<file path="config.mk">
export PLATFORM = asap7
export DESIGN_NAME = musa_boot_loader
export DESIGN_NICKNAME = d
export VERILOG_FILES = /design/src/rtl/musa_boot_pkg.sv /design/src/rtl/musa_boot_assembler.sv /design/src/rtl/musa_boot_loader.sv
export SDC_FILE = /design/constraint.sdc
export NUM_CORES = 1
export LEC_CHECK = 0
export BUFFER_PORTS_ARGS = -buffer_cell BUFx2_ASAP7_75t_R
export CAP_MARGIN = 10
export CORE_ASPECT_RATIO = 1.75
export CORE_MARGIN = 1
export CORE_UTILIZATION = 55
export CORNER = WC
export CTS_CLUSTER_DIAMETER = 30
export DETAILED_ROUTE_END_ITERATION = 8
export PLACE_DENSITY = 0.77
export SYNTH_ARGS = -nofsm -noshare
export SYNTH_HDL_FRONTEND = slang
export SYNTH_SLANG_ARGS = --single-unit
</file>
<file path="constraint.sdc">
# times in ps, capacitances in fF
create_clock -name clk -period 981 [get_ports clk]
set_clock_uncertainty 20 [all_clocks]
set_input_delay 0 -clock clk [delete_from_list [all_inputs] [get_ports clk]]
set_output_delay 0 -clock clk [all_outputs]
set_load 1 [all_outputs]
</file>
<file path="src/rtl/musa_boot_pkg.sv">
// Shared definitions for the MUSA boot loader: FSM states, error codes and
// the width of the image length field.
package musa_boot_pkg;

    // Width of the big-endian word-count field at the head of an image.
    localparam int LEN_W = 16;

    // Loader FSM states.
    typedef enum logic [2:0] {
        ST_IDLE   = 3'd0,
        ST_LEN_HI = 3'd1,
        ST_LEN_LO = 3'd2,
        ST_DATA   = 3'd3,
        ST_WRITE  = 3'd4,
        ST_CHECK  = 3'd5,
        ST_RUN    = 3'd6,
        ST_FAIL   = 3'd7
    } state_t;

    // Values reported on err_code.
    localparam logic [1:0] ERR_NONE    = 2'b00;
    localparam logic [1:0] ERR_CKSUM   = 2'b01;
    localparam logic [1:0] ERR_SIZE    = 2'b10;
    localparam logic [1:0] ERR_TIMEOUT = 2'b11;

endpackage : musa_boot_pkg

</file>
<file path="src/rtl/musa_boot_assembler.sv">
// Byte-to-word assembler for the boot loader. Shifts data bytes MSB-first
// into a 32-bit word, tracks the byte position within the word and keeps a
// running XOR over every accepted byte (length bytes included).
module musa_boot_assembler
    import musa_boot_pkg::*;
(
    input  logic        clk,
    input  logic        rst_n,
    input  logic        clear,      // restart: drop partial word and checksum
    input  logic        byte_en,    // any accepted byte (feeds the checksum)
    input  logic        word_en,    // accepted byte that belongs to a data word
    input  logic [7:0]  rx_data,
    output logic        word_ready, // this accept completes a word
    output logic [31:0] word,
    output logic [7:0]  checksum
);

    logic [1:0]  byte_idx_q, byte_idx_d;
    logic [31:0] word_q, word_d;
    logic [7:0]  cksum_q, cksum_d;
    logic [31:0] word_shifted;

    // Lane-wise shift: each byte lane takes the lane below it, lane 0 takes
    // the new byte, so the first byte of a word ends up in the top lane.
    assign word_shifted[7:0] = rx_data;
    for (genvar gi = 1; gi < 4; gi++) begin : g_lane
        assign word_shifted[gi*8 +: 8] = word_q[(gi-1)*8 +: 8];
    end

    assign word_ready = word_en && (byte_idx_q == 2'd3);
    assign word       = word_q;
    assign checksum   = cksum_q;

    // Next-state for the shift register, byte index and checksum; clear wins.
    always_comb begin
        byte_idx_d = byte_idx_q;
        word_d     = word_q;
        cksum_d    = cksum_q;
        if (clear) begin
            byte_idx_d = 2'd0;
            word_d     = '0;
            cksum_d    = '0;
        end else begin
            if (byte_en) begin
                cksum_d = cksum_q ^ rx_data;
            end
            if (word_en) begin
                word_d     = word_shifted;
                byte_idx_d = byte_idx_q + 2'd1;
            end
        end
    end

    // Assembler registers.
    always_ff @(posedge clk or negedge rst_n) begin
        if (!rst_n) begin
            byte_idx_q <= 2'd0;
            word_q     <= '0;
            cksum_q    <= '0;
        end else begin
            byte_idx_q <= byte_idx_d;
            word_q     <= word_d;
            cksum_q    <= cksum_d;
        end
    end

endmodule : musa_boot_assembler

</file>
<file path="src/rtl/musa_boot_loader.sv">
// MUSA boot loader: receives a length-prefixed, XOR-checksummed program image
// as a byte stream, writes it word by word into instruction memory and holds
// the core in reset until a complete image with a valid checksum is loaded.
module musa_boot_loader
    import musa_boot_pkg::*;
#(
    parameter int ADDR_W      = 18,
    parameter int MAX_WORDS   = 1024,
    parameter int BASE_ADDR   = 0,
    parameter int TIMEOUT_CYC = 65535
) (
    input  logic              clk,
    input  logic              rst_n,
    input  logic              start,
    input  logic [7:0]        rx_data,
    input  logic              rx_valid,
    output logic              rx_ready,
    output logic [ADDR_W-1:0] imem_addr,
    output logic [31:0]       imem_wdata,
    output logic              imem_wren,
    output logic              core_rst_n,
    output logic              busy,
    output logic              done,
    output logic              error,
    output logic [1:0]        err_code
);

    localparam int TO_W = $clog2(TIMEOUT_CYC + 1);
    localparam logic [TO_W-1:0]   TO_LAST   = TO_W'(TIMEOUT_CYC - 1);
    localparam logic [LEN_W-1:0]  MAX_LEN   = LEN_W'(MAX_WORDS);
    localparam logic [ADDR_W-1:0] BASE_ADDR_L = ADDR_W'(BASE_ADDR);

    state_t            state_q, state_d;
    logic [LEN_W-1:0]  len_q, len_d;
    logic [LEN_W-1:0]  word_idx_q, word_idx_d;
    logic [TO_W-1:0]   to_cnt_q, to_cnt_d;
    logic [1:0]        err_q, err_d;

    logic              accept;
    logic              word_en;
    logic              word_ready;
    logic [7:0]        checksum;
    logic [LEN_W-1:0]  len_shifted;
    logic [LEN_W-1:0]  word_idx_inc;

    // Byte-stream side: the loader only listens while it expects a byte, and
    // the timeout counter runs in exactly those states as well.
    assign rx_ready = (state_q == ST_LEN_HI) || (state_q == ST_LEN_LO) ||
                      (state_q == ST_DATA)   || (state_q == ST_CHECK);
    assign accept   = rx_valid && rx_ready;
    assign word_en  = accept && (state_q == ST_DATA);

    assign len_shifted  = {len_q[LEN_W-9:0], rx_data};
    assign word_idx_inc = word_idx_q + 16'd1;

    // Status and memory outputs are decoded straight from registered state,
    // so an asynchronous reset forces them to their idle values at once.
    assign imem_wren  = (state_q == ST_WRITE);
    assign imem_addr  = BASE_ADDR_L + ADDR_W'(word_idx_q);
    assign core_rst_n = (state_q == ST_RUN);
    assign done       = (state_q == ST_RUN);
    assign error      = (state_q == ST_FAIL);
    assign busy       = rx_ready || (state_q == ST_WRITE);
    assign err_code   = err_q;

    musa_boot_assembler u_asm (
        .clk        (clk),
        .rst_n      (rst_n),
        .clear      (start),
        .byte_en    (accept),
        .word_en    (word_en),
        .rx_data    (rx_data),
        .word_ready (word_ready),
        .word       (imem_wdata),
        .checksum   (checksum)
    );

    // Next-state logic: start overrides everything, then the per-state
    // handshake, then the inter-byte timeout.
    always_comb begin
        state_d    = state_q;
        len_d      = len_q;
        word_idx_d = word_idx_q;
        to_cnt_d   = to_cnt_q;
        err_d      = err_q;

        if (start) begin
            state_d    = ST_LEN_HI;
            len_d      = '0;
            word_idx_d = '0;
            to_cnt_d   = '0;
            err_d      = ERR_NONE;
        end else begin
            case (state_q)
                ST_LEN_HI: begin
                    if (accept) begin
                        len_d   = len_shifted;
                        state_d = ST_LEN_LO;
                    end
                end
                ST_LEN_LO: begin
                    if (accept) begin
                        len_d = len_shifted;
                        if (len_shifted > MAX_LEN) begin
                            state_d = ST_FAIL;
                            err_d   = ERR_SIZE;
                        end else if (len_shifted == '0) begin
                            state_d = ST_CHECK;
                        end else begin
                            state_d = ST_DATA;
                        end
                    end
                end
                ST_DATA: begin
                    if (word_ready) begin
                        state_d = ST_WRITE;
                    end
                end
                ST_WRITE: begin
                    word_idx_d = word_idx_inc;
                    state_d    = (word_idx_inc == len_q) ? ST_CHECK : ST_DATA;
                end
                ST_CHECK: begin
                    if (accept) begin
                        if (rx_data == checksum) begin
                            state_d = ST_RUN;
                        end else begin
                            state_d = ST_FAIL;
                            err_d   = ERR_CKSUM;
                        end
                    end
                end
                default: begin
                    // IDLE, RUN and FAIL wait for start.
                end
            endcase

            // Inter-byte watchdog: any accept re-arms it; WRITE holds it.
            if (rx_ready) begin
                if (accept) begin
                    to_cnt_d = '0;
                end else if (to_cnt_q == TO_LAST) begin
                    state_d = ST_FAIL;
                    err_d   = ERR_TIMEOUT;
                end else begin
                    to_cnt_d = to_cnt_q + 1'b1;
                end
            end
        end
    end

    // Loader state, length, word index, timeout and error registers.
    always_ff @(posedge clk or negedge rst_n) begin
        if (!rst_n) begin
            state_q    <= ST_IDLE;
            len_q      <= '0;
            word_idx_q <= '0;
            to_cnt_q   <= '0;
            err_q      <= ERR_NONE;
        end else begin
            state_q    <= state_d;
            len_q      <= len_d;
            word_idx_q <= word_idx_d;
            to_cnt_q   <= to_cnt_d;
            err_q      <= err_d;
        end
    end

endmodule : musa_boot_loader
</file>
# Word-level counts from Yosys, hierarchy flattened

Cells that the tools add are included.

Register bits: 95
Output and inout bits: 58
Logic and storage cells: 78

Add/subtract/negate cells: 3
Order comparisons: 1
Eq/ne operators: 12
Multiplexer cells: 37
Bitwise logic cells: 1
Reductions and logical operators: 16

Operator list:

| cell                                                 | number |
|---|---|
| two-way mux 16 bit                                   | 9 |
| two-way mux 32 bit                                   | 2 |
| two-way mux 3 bit                                    | 11 |
| adder 16 x 1 -> 16 bit, second input constant        | 2 |
| two-way mux 2 bit                                    | 10 |
| equality test 16 bit                                 | 1 |
| equality test 16 bit, second input constant          | 1 |
| > comparator 16 x 11 -> 1 bit, second input constant | 1 |
| zero test 16 bit                                     | 1 |
| two-way mux 8 bit                                    | 2 |
| case mux 3 bit (5 select lines)                      | 1 |
| equality test 3 bit, second input constant           | 4 |
| nonzero test 2 bit                                   | 5 |
| equality test 8 bit                                  | 1 |
| XOR 8 bit                                            | 1 |
| equality test 3 x 2 -> 1 bit, second input constant  | 2 |
| logical OR 1 bit                                     | 4 |
| case mux 2 bit (2 select lines)                      | 1 |
| AND reduction 2 bit                                  | 2 |
| equality test 3 x 1 -> 1 bit, second input constant  | 1 |
| logical AND 1 bit                                    | 3 |
| != test 3 bit, second input constant                 | 1 |
| adder 2 x 1 -> 2 bit, second input constant          | 1 |
| equality test 2 bit, second input constant           | 1 |
| 2 further kinds                                      | 2 |

# Depth between registers and ports, before layout

Gate-level depths: netlist of run 1.

Depth after elaboration: 13
Mapped depth: 8
Gate-level depth less buffers: 6

# Hierarchy

Synthesis of run 1 repeated with hierarchy kept, for this count alone.

Cells, all modules: 613
Area, all modules: 85.074 um^2

Modules (own cells, without submodules):

| module              | instances | cells each | area an instance (um^2) | seq. area each (um^2) |
|---|---|---|---|---|
| musa_boot_loader    | 1         | 388        | 52.021                  | 20.091 |
| musa_boot_assembler | 1         | 225        | 33.053                  | 15.921 |

# Worst setup path after synthesis of run 1

No wires, ideal clock.

Path type: register to register
Start: register to_cnt_q[2]
End: register to_cnt_q[2]
Library setup time: 33.3 ps
Arrival: 509.1 ps
Data required time: 927.7 ps
Path slack: 418.7 ps
Cell stages (with the launch flop): 8
Buffers on the path: 1
Path through: DFFASRHQNx1 > OR3x1 > OR4x2 > OA31x2 > OAI21x1 > BUFx6f > XOR2x1 > AND2x4

Cells in the longest elaborated chain, start to end: 5
Elaborated cells between the ends (all ways): 8
Those cells by class: 1 x add/sub; 2 x eq/ne; 4 x mux; 1 x reduce/logical

RTL lines:

| element                  | line                    | RTL |
|---|---|---|
| start: declaration       | musa_boot_loader.sv:36  | `logic [TO_W-1:0] to_cnt_q, to_cnt_d;` |
| start signal: assignment | musa_boot_loader.sv:164 | `to_cnt_q <= to_cnt_d;` |
| adder 16 x 1 -> 16 bit   | musa_boot_loader.sv:146 | `to_cnt_d = to_cnt_q + 1'b1;` |
| two-way mux 16 bit       | musa_boot_loader.sv:142 | `end else if (to_cnt_q == TO_LAST) begin` |
| two-way mux 16 bit       | musa_boot_loader.sv:140 | `if (accept) begin` |
| two-way mux 16 bit       | musa_boot_loader.sv:139 | `if (rx_ready) begin` |
| two-way mux 16 bit       | musa_boot_loader.sv:87  | `if (start) begin` |

Several ways; a longest one is shown, not always the timed one. The select of a mux whose other input is x is not followed.
A chain may end at the register's enable or synchronous reset.

# Final worst setup path of run 1

Start: register to_cnt_q[2]
End: register to_cnt_q[15]

The elaborated chain is that of the path after synthesis.

==> summary.txt, run 1 <==
Status = finished clean
TNS Setup = 0 ps
Cell Count, Final, Fillers Out = 869
Seq/Total Area, Yosys = 42.9%
Critical path required time = 1030 ps
IO buf count = 67
Final wirelength = 1680 um
Vias = 5,792
M4 WL = 128 um
Unrepaired setup endpoints after global routing = false
Arr. time, crit path = 683 ps
HP Class = in -> reg
Minimum clock period = 634 ps
Worst-path fanout max = 19
Unique masters post-synth = 37
Post-synth top flop = DFFASRHQNx1
Ranking of synthesized cells by area = DFFASRHQNx1, OA211x2, BUFx2, OR3x1, NAND2x1
Area of the multi-input gates = 38.3 sq um
Pins Over Slew Limit = 0
Synth Register Bits = 95
Post-synth top area cell = DFFASRHQNx1
First-pass GRT wire length = 2710 um
Kind of critical path = reg -> reg
Max-cap violations = 0
Core area = 150 sq um
Avg Cell Area, Syn = 0.139 sq um
Area after DPL = 90.5 sq um
Max VDD drop = 0.701 mV
Largest net degree at the start of global routing = 63
Initial Util = 55.8%
CTS root buffer = BUFx4
Filler Cells Inserted = 796
Iter 0 DRT Violations = 185
Leak = 1.00 uW
Clock Sinks = 95
Power Dens Cells = 1790 mW/mm^2
Final setup viols = 0
Cells after Synth = 606
Commonest non-fill, non-tap cell in the layout = BUFx2
Worst-path cell chain = OR3x1 > OR4x2 > OA31x2 > OAI21x1 > OR5x1 > AND3x2
# DRC = 0
DR pass1 iterations = 4
Fin. Hold Viols = 0
Die area = 208 sq um
Via/cell ratio = 6.67
Final Cycle Share = 64.6%
Inserted Clock Buffers = 9
Reg clk slew, reported paths = 41 ps
Layout overhead on the synthesized area = 13.3%
Clock Latency Late Sink = 97 ps
GRT Residual Overflow = 0
M3 WL post-DR = 989 um
Detailed placer's ending HPWL = 1180 um
Final setup margin = 347 ps
Drt wl/cell = 1.93 um
Slowest CP cell = DFFASRHQNx1
N_diodes = 0
Commonest non-fill, non-tap cells in the layout = BUFx2, DFFASRHQNx1, TIEHIx1, INVx1, OA211x2
Max Fclk = 1580 MHz
Yosys Warn Count = 1
Vias in the first global route = 5,559
Die height = 18.4 um
Pre-CTS setup slack = 355 ps
Total GRT Usage = 10.1%
Worst hold slack = 4.33 ps
Async SR Flop Fraction = 100%
Nets = 756
CTS tree = done
Cell Rows = 60
Slew @ Worst Pin = 252 ps
Fraction of layout cells with a size suffix above 1 = 34.4%
H-tree depth = 3
CTS max path bufs = 2
M2 Routed Length = 522 um
Io pins = 70
Synthesized cell area = 84.0 sq um
Die W = 11.3 um
Relative max-transition margin = 21.2%
Area share of the largest cell type after synthesis = 42.9%
Critical path capture point type = flop
GPL Wtd Cong = 0.560
Post-CTS Setup Inserts = 0
Inst Count DP = 813
Final Cell Area = 95.2 sq um
CP startpoint kind = flop
FF/Latch Area = 36.0 sq um
Post-route ant nets = 0
Critical path's largest stage delay = 128 ps
what timing repair did:
| action | CTS | global route |
|---|---|---|
| endpoints found under the hold margin | 101 | 5 |
| hold buffers | 37 | 3 |
| setup endpoints to repair | 0 | 0 |
metal layers:
metal  part of all wire, %  track usage, %
M2                      31            20.3
M3                      59            23.8
M4                     7.6            2.30
M5                     2.3            2.21
M6                       0               0
M7                       0               0
cells in the mapped netlist, drive strengths merged, types with 14 or more instances:
cell type / instances
NAND2: 44
DFFASRHQN: 95
OA21: 14
OR3: 46
AOI21: 15
AND2: 15
OAI21: 25
XNOR2: 18
XOR2: 17
AND3: 33
INV: 73
BUF: 79
OA211: 49
AO21: 22
kinds of logic after synthesis:
| family | count (synthesis) | synth area share, % |
|---|---|---|
| AND/OR/NAND/NOR | 191 | 21.3 |
| buffers and inverters | 152 | 11.5 |
| AO/OA/AOI/OAI | 131 | 17.6 |
| flip-flops | 95 | 42.9 |
| XOR/XNOR | 35 | 6.70 |
| other | 2 | 0.104 |
critical path: cells and delay by family (launching register included):
kind | cells | cell delay (ps)
flip-flops | 1 | 128
AO/OA/AOI/OAI | 2 | 177
AND/OR/NAND/NOR | 4 | 281
flip-flops by register name (all words and copies together) (netlist names):
name              cells
u_asm.word           32
len_q                16
to_cnt_q             16
word_idx_q           16
u_asm.checksum        8
state_q               3
err_code              2
u_asm.byte_idx_q      2
per-stage QoR:
stage	total power, uW	util [%]
2_1_floorplan	111	-
3_3_place_gp	117	60.1
3_5_place_dp	118	60.1
4_1_cts	171	63.1
5_1_grt	177	63.3
6_report	171	63.3
path summary, 6_finish.rpt:
check	startpoint	endpoint	slack, ps	depth (start not counted)
max	to_cnt_q[2]	to_cnt_q[15]	347	6
min	start	len_q[15]	4	5
max reg2reg	to_cnt_q[2]	to_cnt_q[15]	347	6
min reg2reg	len_q[11]	len_q[11]	67	1
max in group asynchronous	rst_n	len_q[14]	834	6
min in group asynchronous	rst_n	u_asm.word[30]	18	6
area by class of cell:
type | count | share of cell area, %
inverters | 73 | 3.37
tie cells | 97 | 4.46
clock inverters | 4 | 0.368
flip-flops and latches | 95 | 37.8
repair buffers | 111 | 8.66
well taps | 120 | 3.68
clock buffers | 12 | 1.41
multi-input cells | 357 | 40.2
power by group:
| part | total, uW | switching, uW | internal (uW) |
|---|---|---|---|
| Clock | 51.1 | 30.3 | 20.8 |
| Combinational | 49.5 | 25.2 | 23.4 |
| Sequential | 70.1 | 6.70 | 63.2 |
| Total | 171 | 62.2 | 107 |
Power figures use the tool's default switching activity.
==> run 2: changes to the inputs <==
ABC_AREA = 1   (was not set)
CORE_UTILIZATION = 54   (was 55)
PLACE_DENSITY = 0.79   (was 0.77)
clock period = 536 ps   (was 981 ps; I/O delays follow)
==> run 2 against run 1 <==
Global-route usage grew 0.30 points. Highest routed layer unchanged. Setup slack worse by 330 ps. Sequential power grew 75%. Hold slack better by 3.8 ps. Maximum frequency increased by 22%. Clock power grew 95%. Critical path depth increased by 6.
==> summary.txt, run 2 <==
Status = finished clean
Relative max-transition margin = 42.7%
TNS Setup = 0 ps
Final wirelength = 1710 um
CP startpoint kind = flop
Max Fclk = 1930 MHz
Nets = 814
Avg Cell Area, Syn = 0.140 sq um
CTS tree = done
Commonest non-fill, non-tap cell in the layout = BUFx2
Total GRT Usage = 10.4%
Critical path capture point type = flop
Cells after Synth = 579
Die area = 205 sq um
Detailed placer's ending HPWL = 1260 um
Inst Count DP = 848
Worst-path fanout max = 4
# DRC = 0
Commonest non-fill, non-tap cells in the layout = BUFx2, INVx1, DFFASRHQNx1, TIEHIx1
Max VDD drop = 1.34 mV
Kind of critical path = reg -> reg
N_diodes = 0
Power Dens Cells = 3300 mW/mm^2
Final setup viols = 0
Critical path required time = 582 ps
Initial Util = 55.4%
IO buf count = 67
Worst-path cell chain = NOR2x2 > BUFx2 > NAND2x1 > NOR2x1 > NAND2x1 > AND3x1 > NOR2x1 > INVx1 > NOR2x1 > NAND2x1 > NOR2x1 > OAI21x1
H-tree depth = 3
Drt wl/cell = 1.85 um
Pins Over Slew Limit = 0
Final Cycle Share = 96.6%
Max reg flops = 32
Inserted Clock Buffers = 9
Fraction of layout cells with a size suffix above 1 = 29.2%
Overall power = 330 uW
Core area = 146 sq um
GRT Residual Overflow = 0
Cell repeated most along the worst path = NOR2x1
Slew @ Worst Pin = 183 ps
Reg clk slew, reported paths = 49 ps
DR pass1 iterations = 4
Fin. Hold Viols = 0
Layout overhead on the synthesized area = 23.2%
M3 WL post-DR = 1020 um
Post-synth top flop = DFFASRHQNx1
GPL Wtd Cong = 0.584
Die W = 11.3 um
Minimum clock period = 518 ps
Slowest CP cell = DFFASRHQNx1
CTS max path bufs = 2
CP delay by family, top = simple AND/OR/NAND/NOR gates
Final Util = 68.2%
Post-synth top area cell = DFFASRHQNx1
CTS root buffer = BUFx4
Critical path's largest stage delay = 115 ps
Synthesized cell area = 81.0 sq um
Arr. time, crit path = 564 ps
Io pins = 70
Cell Count, Final, Fillers Out = 925
Die height = 18.2 um
Cell Rows = 59
Largest net degree at the start of global routing = 64
M4 WL = 107 um
Post-route ant nets = 0
Ranking of synthesized cells by area = DFFASRHQNx1, AO22x1, INVx1, OAI21x1, NOR2x1
Yosys Warn Count = 1
Cell with the most instances after synthesis = INVx1
First-pass GRT wire length = 2690 um
Unique masters post-synth = 39
Async SR Flop Fraction = 100%
Commonest cells in the synthesized netlist = INVx1, DFFASRHQNx1, AO22x1, NOR2x1, NAND2x1
Iter 0 DRT Violations = 104
Seq/Total Area, Yosys = 44.5%
Via/cell ratio = 6.35
Area after DPL = 92.6 sq um
Vias in the first global route = 5,760
Synth Register Bits = 95
Clock Latency Late Sink = 101 ps
Vias = 5,873
HP Class = in -> async
WP buf/inv = 2
Clock Sinks = 95
Leak = 1.02 uW
Final Cell Area = 99.8 sq um
M2 Routed Length = 508 um
Max-cap violations = 0
Area share of the largest cell type after synthesis = 44.5%
## run 2: cell families (layout without fill, tap and decap cells)
logic type,Yosys count,after routing,synth area share [%]
AOI/OAI and AO/OA,147,147,20.7
DFF,95,95,44.5
xor gates and xnor gates,26,26,5.18
and+or+nand+nor,170,170,20.4
other,2,97,0.108
buffers and inverters,139,272,9.14
## run 2: area by class of cell
class	instances	area, sq um
clock buffers	9	0.919
clock inverters	7	1.65
tie cells	97	4.24
repair buffers	150	11.2
multi-input cells	343	37.5
fillers	751	46.5
inverters	106	4.80
well taps	118	3.44
flip-flops and latches	95	36.0
## run 2: routing by layer
metal  up-vias  global-route usage (%)  part of all wire, %
M7           -                       0                    0
M1        2227                       -                    -
M4          83                    1.58                  6.2
M2        3242                    18.5                   30
M3         321                    25.6                   59
M5           0                    4.13                  4.8
M6           0                       0                    0
## run 2: per-stage QoR
step | setup slack (ps) | hold WS [ps]
floorplan | 20.1 | -48.2
global placement | 25.6 | 28.4
detailed placement | 21.1 | 28.7
CTS | 8.99 | 6.66
global route | -0.0667 | 7.62
finish | 18.3 | 8.08
## run 2: what timing repair did
item / 4_1_cts / 5_1_grt
setup endpoints to repair: 0 / 2
hold buffers: 51 / 0
hold endpoints to repair: 103 / 0
setup buffers: 0 / 10
## run 2: path summary, 6_finish.rpt
path | cells past startpoint | to | startpoint | slack (ps)
setup / recovery | 12 | state_q[1] | word_idx_q[5] | 18
hold reg to reg | 1 | to_cnt_q[7] | to_cnt_q[7] | 61
hold / removal | 6 | len_q[14] | rst_n | 8
setup reg to reg | 12 | state_q[1] | word_idx_q[5] | 18
max in group asynchronous | 6 | u_asm.word[4] | rst_n | 414
min in group clk | 6 | len_q[3] | rx_data[3] | 16
## run 2: tightest hold or removal path, delay by kind of cell
kind / cells / cell delay, ps
buf+inv: 6 / 178
## run 2: power by group
part | internal [uW] | switching (uW) | leakage [uW]
combinational | 44.3 | 61.5 | 0.814
clock | 32.8 | 66.9 | 0.0301
sequential | 114 | 9.62 | 0.178
total | 191 | 138 | 1.02
==> run 3: changes to the inputs <==
PLACE_DENSITY = 0.86   (was 0.79)
==> run 3 against run 2 <==
Count of clock-buffer cells in the layout stayed put. Combinational power hardly changed. Global-route usage is 0.23 points lower. Sequential share of layout area rose by 0.20 points. Design area decreased by 0.56%. Critical path depth unchanged. Flip-flop and latch count unchanged. Non-clock buffer count shrank 3. Hold slack worse by 0.82 ps. Clock power about the same. Via count increased by 1.9%. Setup slack lost 2.7 ps.
==> summary.txt, run 3 (same netlist as run 2, synthesis figures left out) <==
Fin. Hold Viols = 0
M2 Routed Length = 504 um
CTS max path bufs = 2
Fraction of layout cells with a size suffix above 1 = 28.9%
Critical path required time = 586 ps
Worst-path fanout max = 8
Layout overhead on the synthesized area = 22.5%
Io pins = 70
Inst Count DP = 846
Commonest non-fill, non-tap cells in the layout = BUFx2, INVx1, DFFASRHQNx1, TIEHIx1, NOR2x1
Cell Rows = 59
Max Fclk = 1920 MHz
Max reg flops = 32
DR pass1 iterations = 4
Clock Sinks = 95
Minimum clock period = 520 ps
H-tree depth = 3
Iter 0 DRT Violations = 112
Final setup viols = 0
Slew @ Worst Pin = 183 ps
Core area = 146 sq um
Vias = 5,987
Arr. time, crit path = 570 ps
M4 WL = 133 um
CP startpoint kind = flop
CTS tree = done
Largest net degree at the start of global routing = 66
Worst hold slack = 7.26 ps
Initial Util = 55.4%
Max VDD drop = 1.54 mV
Nets = 812
Kind of critical path = reg -> reg
Detailed placer's ending HPWL = 1250 um
Relative max-transition margin = 43.0%
Critical path capture point type = flop
Overall power = 330 uW
Die height = 18.2 um
Cell Count, Final, Fillers Out = 923
Max-cap violations = 0
Final wirelength = 1710 um
Via/cell ratio = 6.49
First-pass GRT wire length = 2660 um
GPL Wtd Cong = 0.578
CTS root buffer = BUFx4
Status = finished clean
Die W = 11.3 um
Leak = 1.02 uW
Area of the multi-input gates = 37.6 sq um
Power Dens Cells = 3330 mW/mm^2
Total GRT Usage = 10.2%
Commonest non-fill, non-tap cell in the layout = BUFx2
N_diodes = 0
GRT Residual Overflow = 0
Pins Over Slew Limit = 0
Vias in the first global route = 5,559
Drt wl/cell = 1.85 um
Inserted Clock Buffers = 9
M3 WL post-DR = 1020 um
Die area = 205 sq um
FF/Latch Area = 36.0 sq um
IO buf count = 67
# DRC = 0
Reg clk slew, reported paths = 46 ps
HP Class = in -> reg
Final Cycle Share = 97.1%
Filler Cells Inserted = 729
Post-route ant nets = 0
Clock Latency Late Sink = 100 ps
-- run 3: cell count changes in the layout (fill, tap and decap cells not counted) --
cell | before | now
BUFx2 | 143 | 142
BUFx3 | 3 | 2
BUFx6f | 1 | 0
CKINVDCx10 | 1 | 0
CKINVDCx5p33 | 3 | 0
CKINVDCx6p67 | 0 | 2
INVx4 | 2 | 1
INVx5 | 1 | 2
INVx6 | 0 | 1
INVx8 | 1 | 2
NOR2x1 | 40 | 41
-- run 3: layout make-up --
class / count / area share, %
Tap cell: 118 / 3.47
Inverter: 106 / 4.83
Sequential cell: 95 / 36.3
Clock inverter: 7 / 1.32
Clock buffer: 9 / 0.926
Timing Repair Buffer: 147 / 11.0
Multi-Input combinational cell: 344 / 37.9
Tie cell: 97 / 4.28
-- run 3: power breakdown --
part,leakage (uW),switching [uW],internal (uW)
registers,0.178,9.47,114
logic,0.808,62.0,44.1
clock network,0.0309,67.0,33.1
-- run 3: metrics by stage --
step / utilization (%) / area [sq um] / setup TNS (ps) / setup slack [ps]
finish: 67.9 / 99.2 / 0 / 15.6
global placement: 63.2 / 92.4 / 0 / 21.5
detailed placement: 63.2 / 92.4 / 0 / 8.35
global route: 67.9 / 99.2 / -0.0699 / -0.0699
floorplan: - / 85.2 / 0 / 20.1
CTS: 67.3 / 98.4 / 0 / 0.691
-- run 3: routing by layer --
metal / global-route usage, % / vias to the layer above / share of wire [%]
M7: 0 / - / 0
M3: 24.9 / 351 / 60
M4: 2.30 / 64 / 7.8
M6: 0 / 0 / 0
M1: - / 2223 / -
M5: 1.89 / 0 / 2.6
M2: 19.7 / 3349 / 30
-- run 3: worst paths after layout --
kind / start / to / slack, ps / cells after the start
setup / recovery: state_q[1] / to_cnt_q[1] / 16 / 12
hold / removal: start / state_q[1] / 7 / 7
setup reg to reg: state_q[1] / to_cnt_q[1] / 16 / 12
hold reg to reg: u_asm.checksum[7] / u_asm.checksum[7] / 65 / 1
max in group asynchronous: rst_n / word_idx_q[15] / 417 / 6
min in group asynchronous: rst_n / u_asm.word[27] / 9 / 6
-- run 3: worst max-delay path, stage by stage (launching register included) --
cell and delay [ps]:
DFFASRHQNx1 114, INVx3 32, NOR2x2 24, AO21x1 48
NAND2x2 23, AND2x2 34, INVx2 12, OA21x2 46
NOR2x2 37, INVx4 30, NAND2x1 29, NAND2x1 22
AOI21x1 18
-- run 3: repair_timing --
item                                    4_1_cts  5_1_grt
endpoints found under the setup margin        0        4
setup buffers                                 0       10
hold endpoints to repair                    103        0
hold buffers                                 50        0
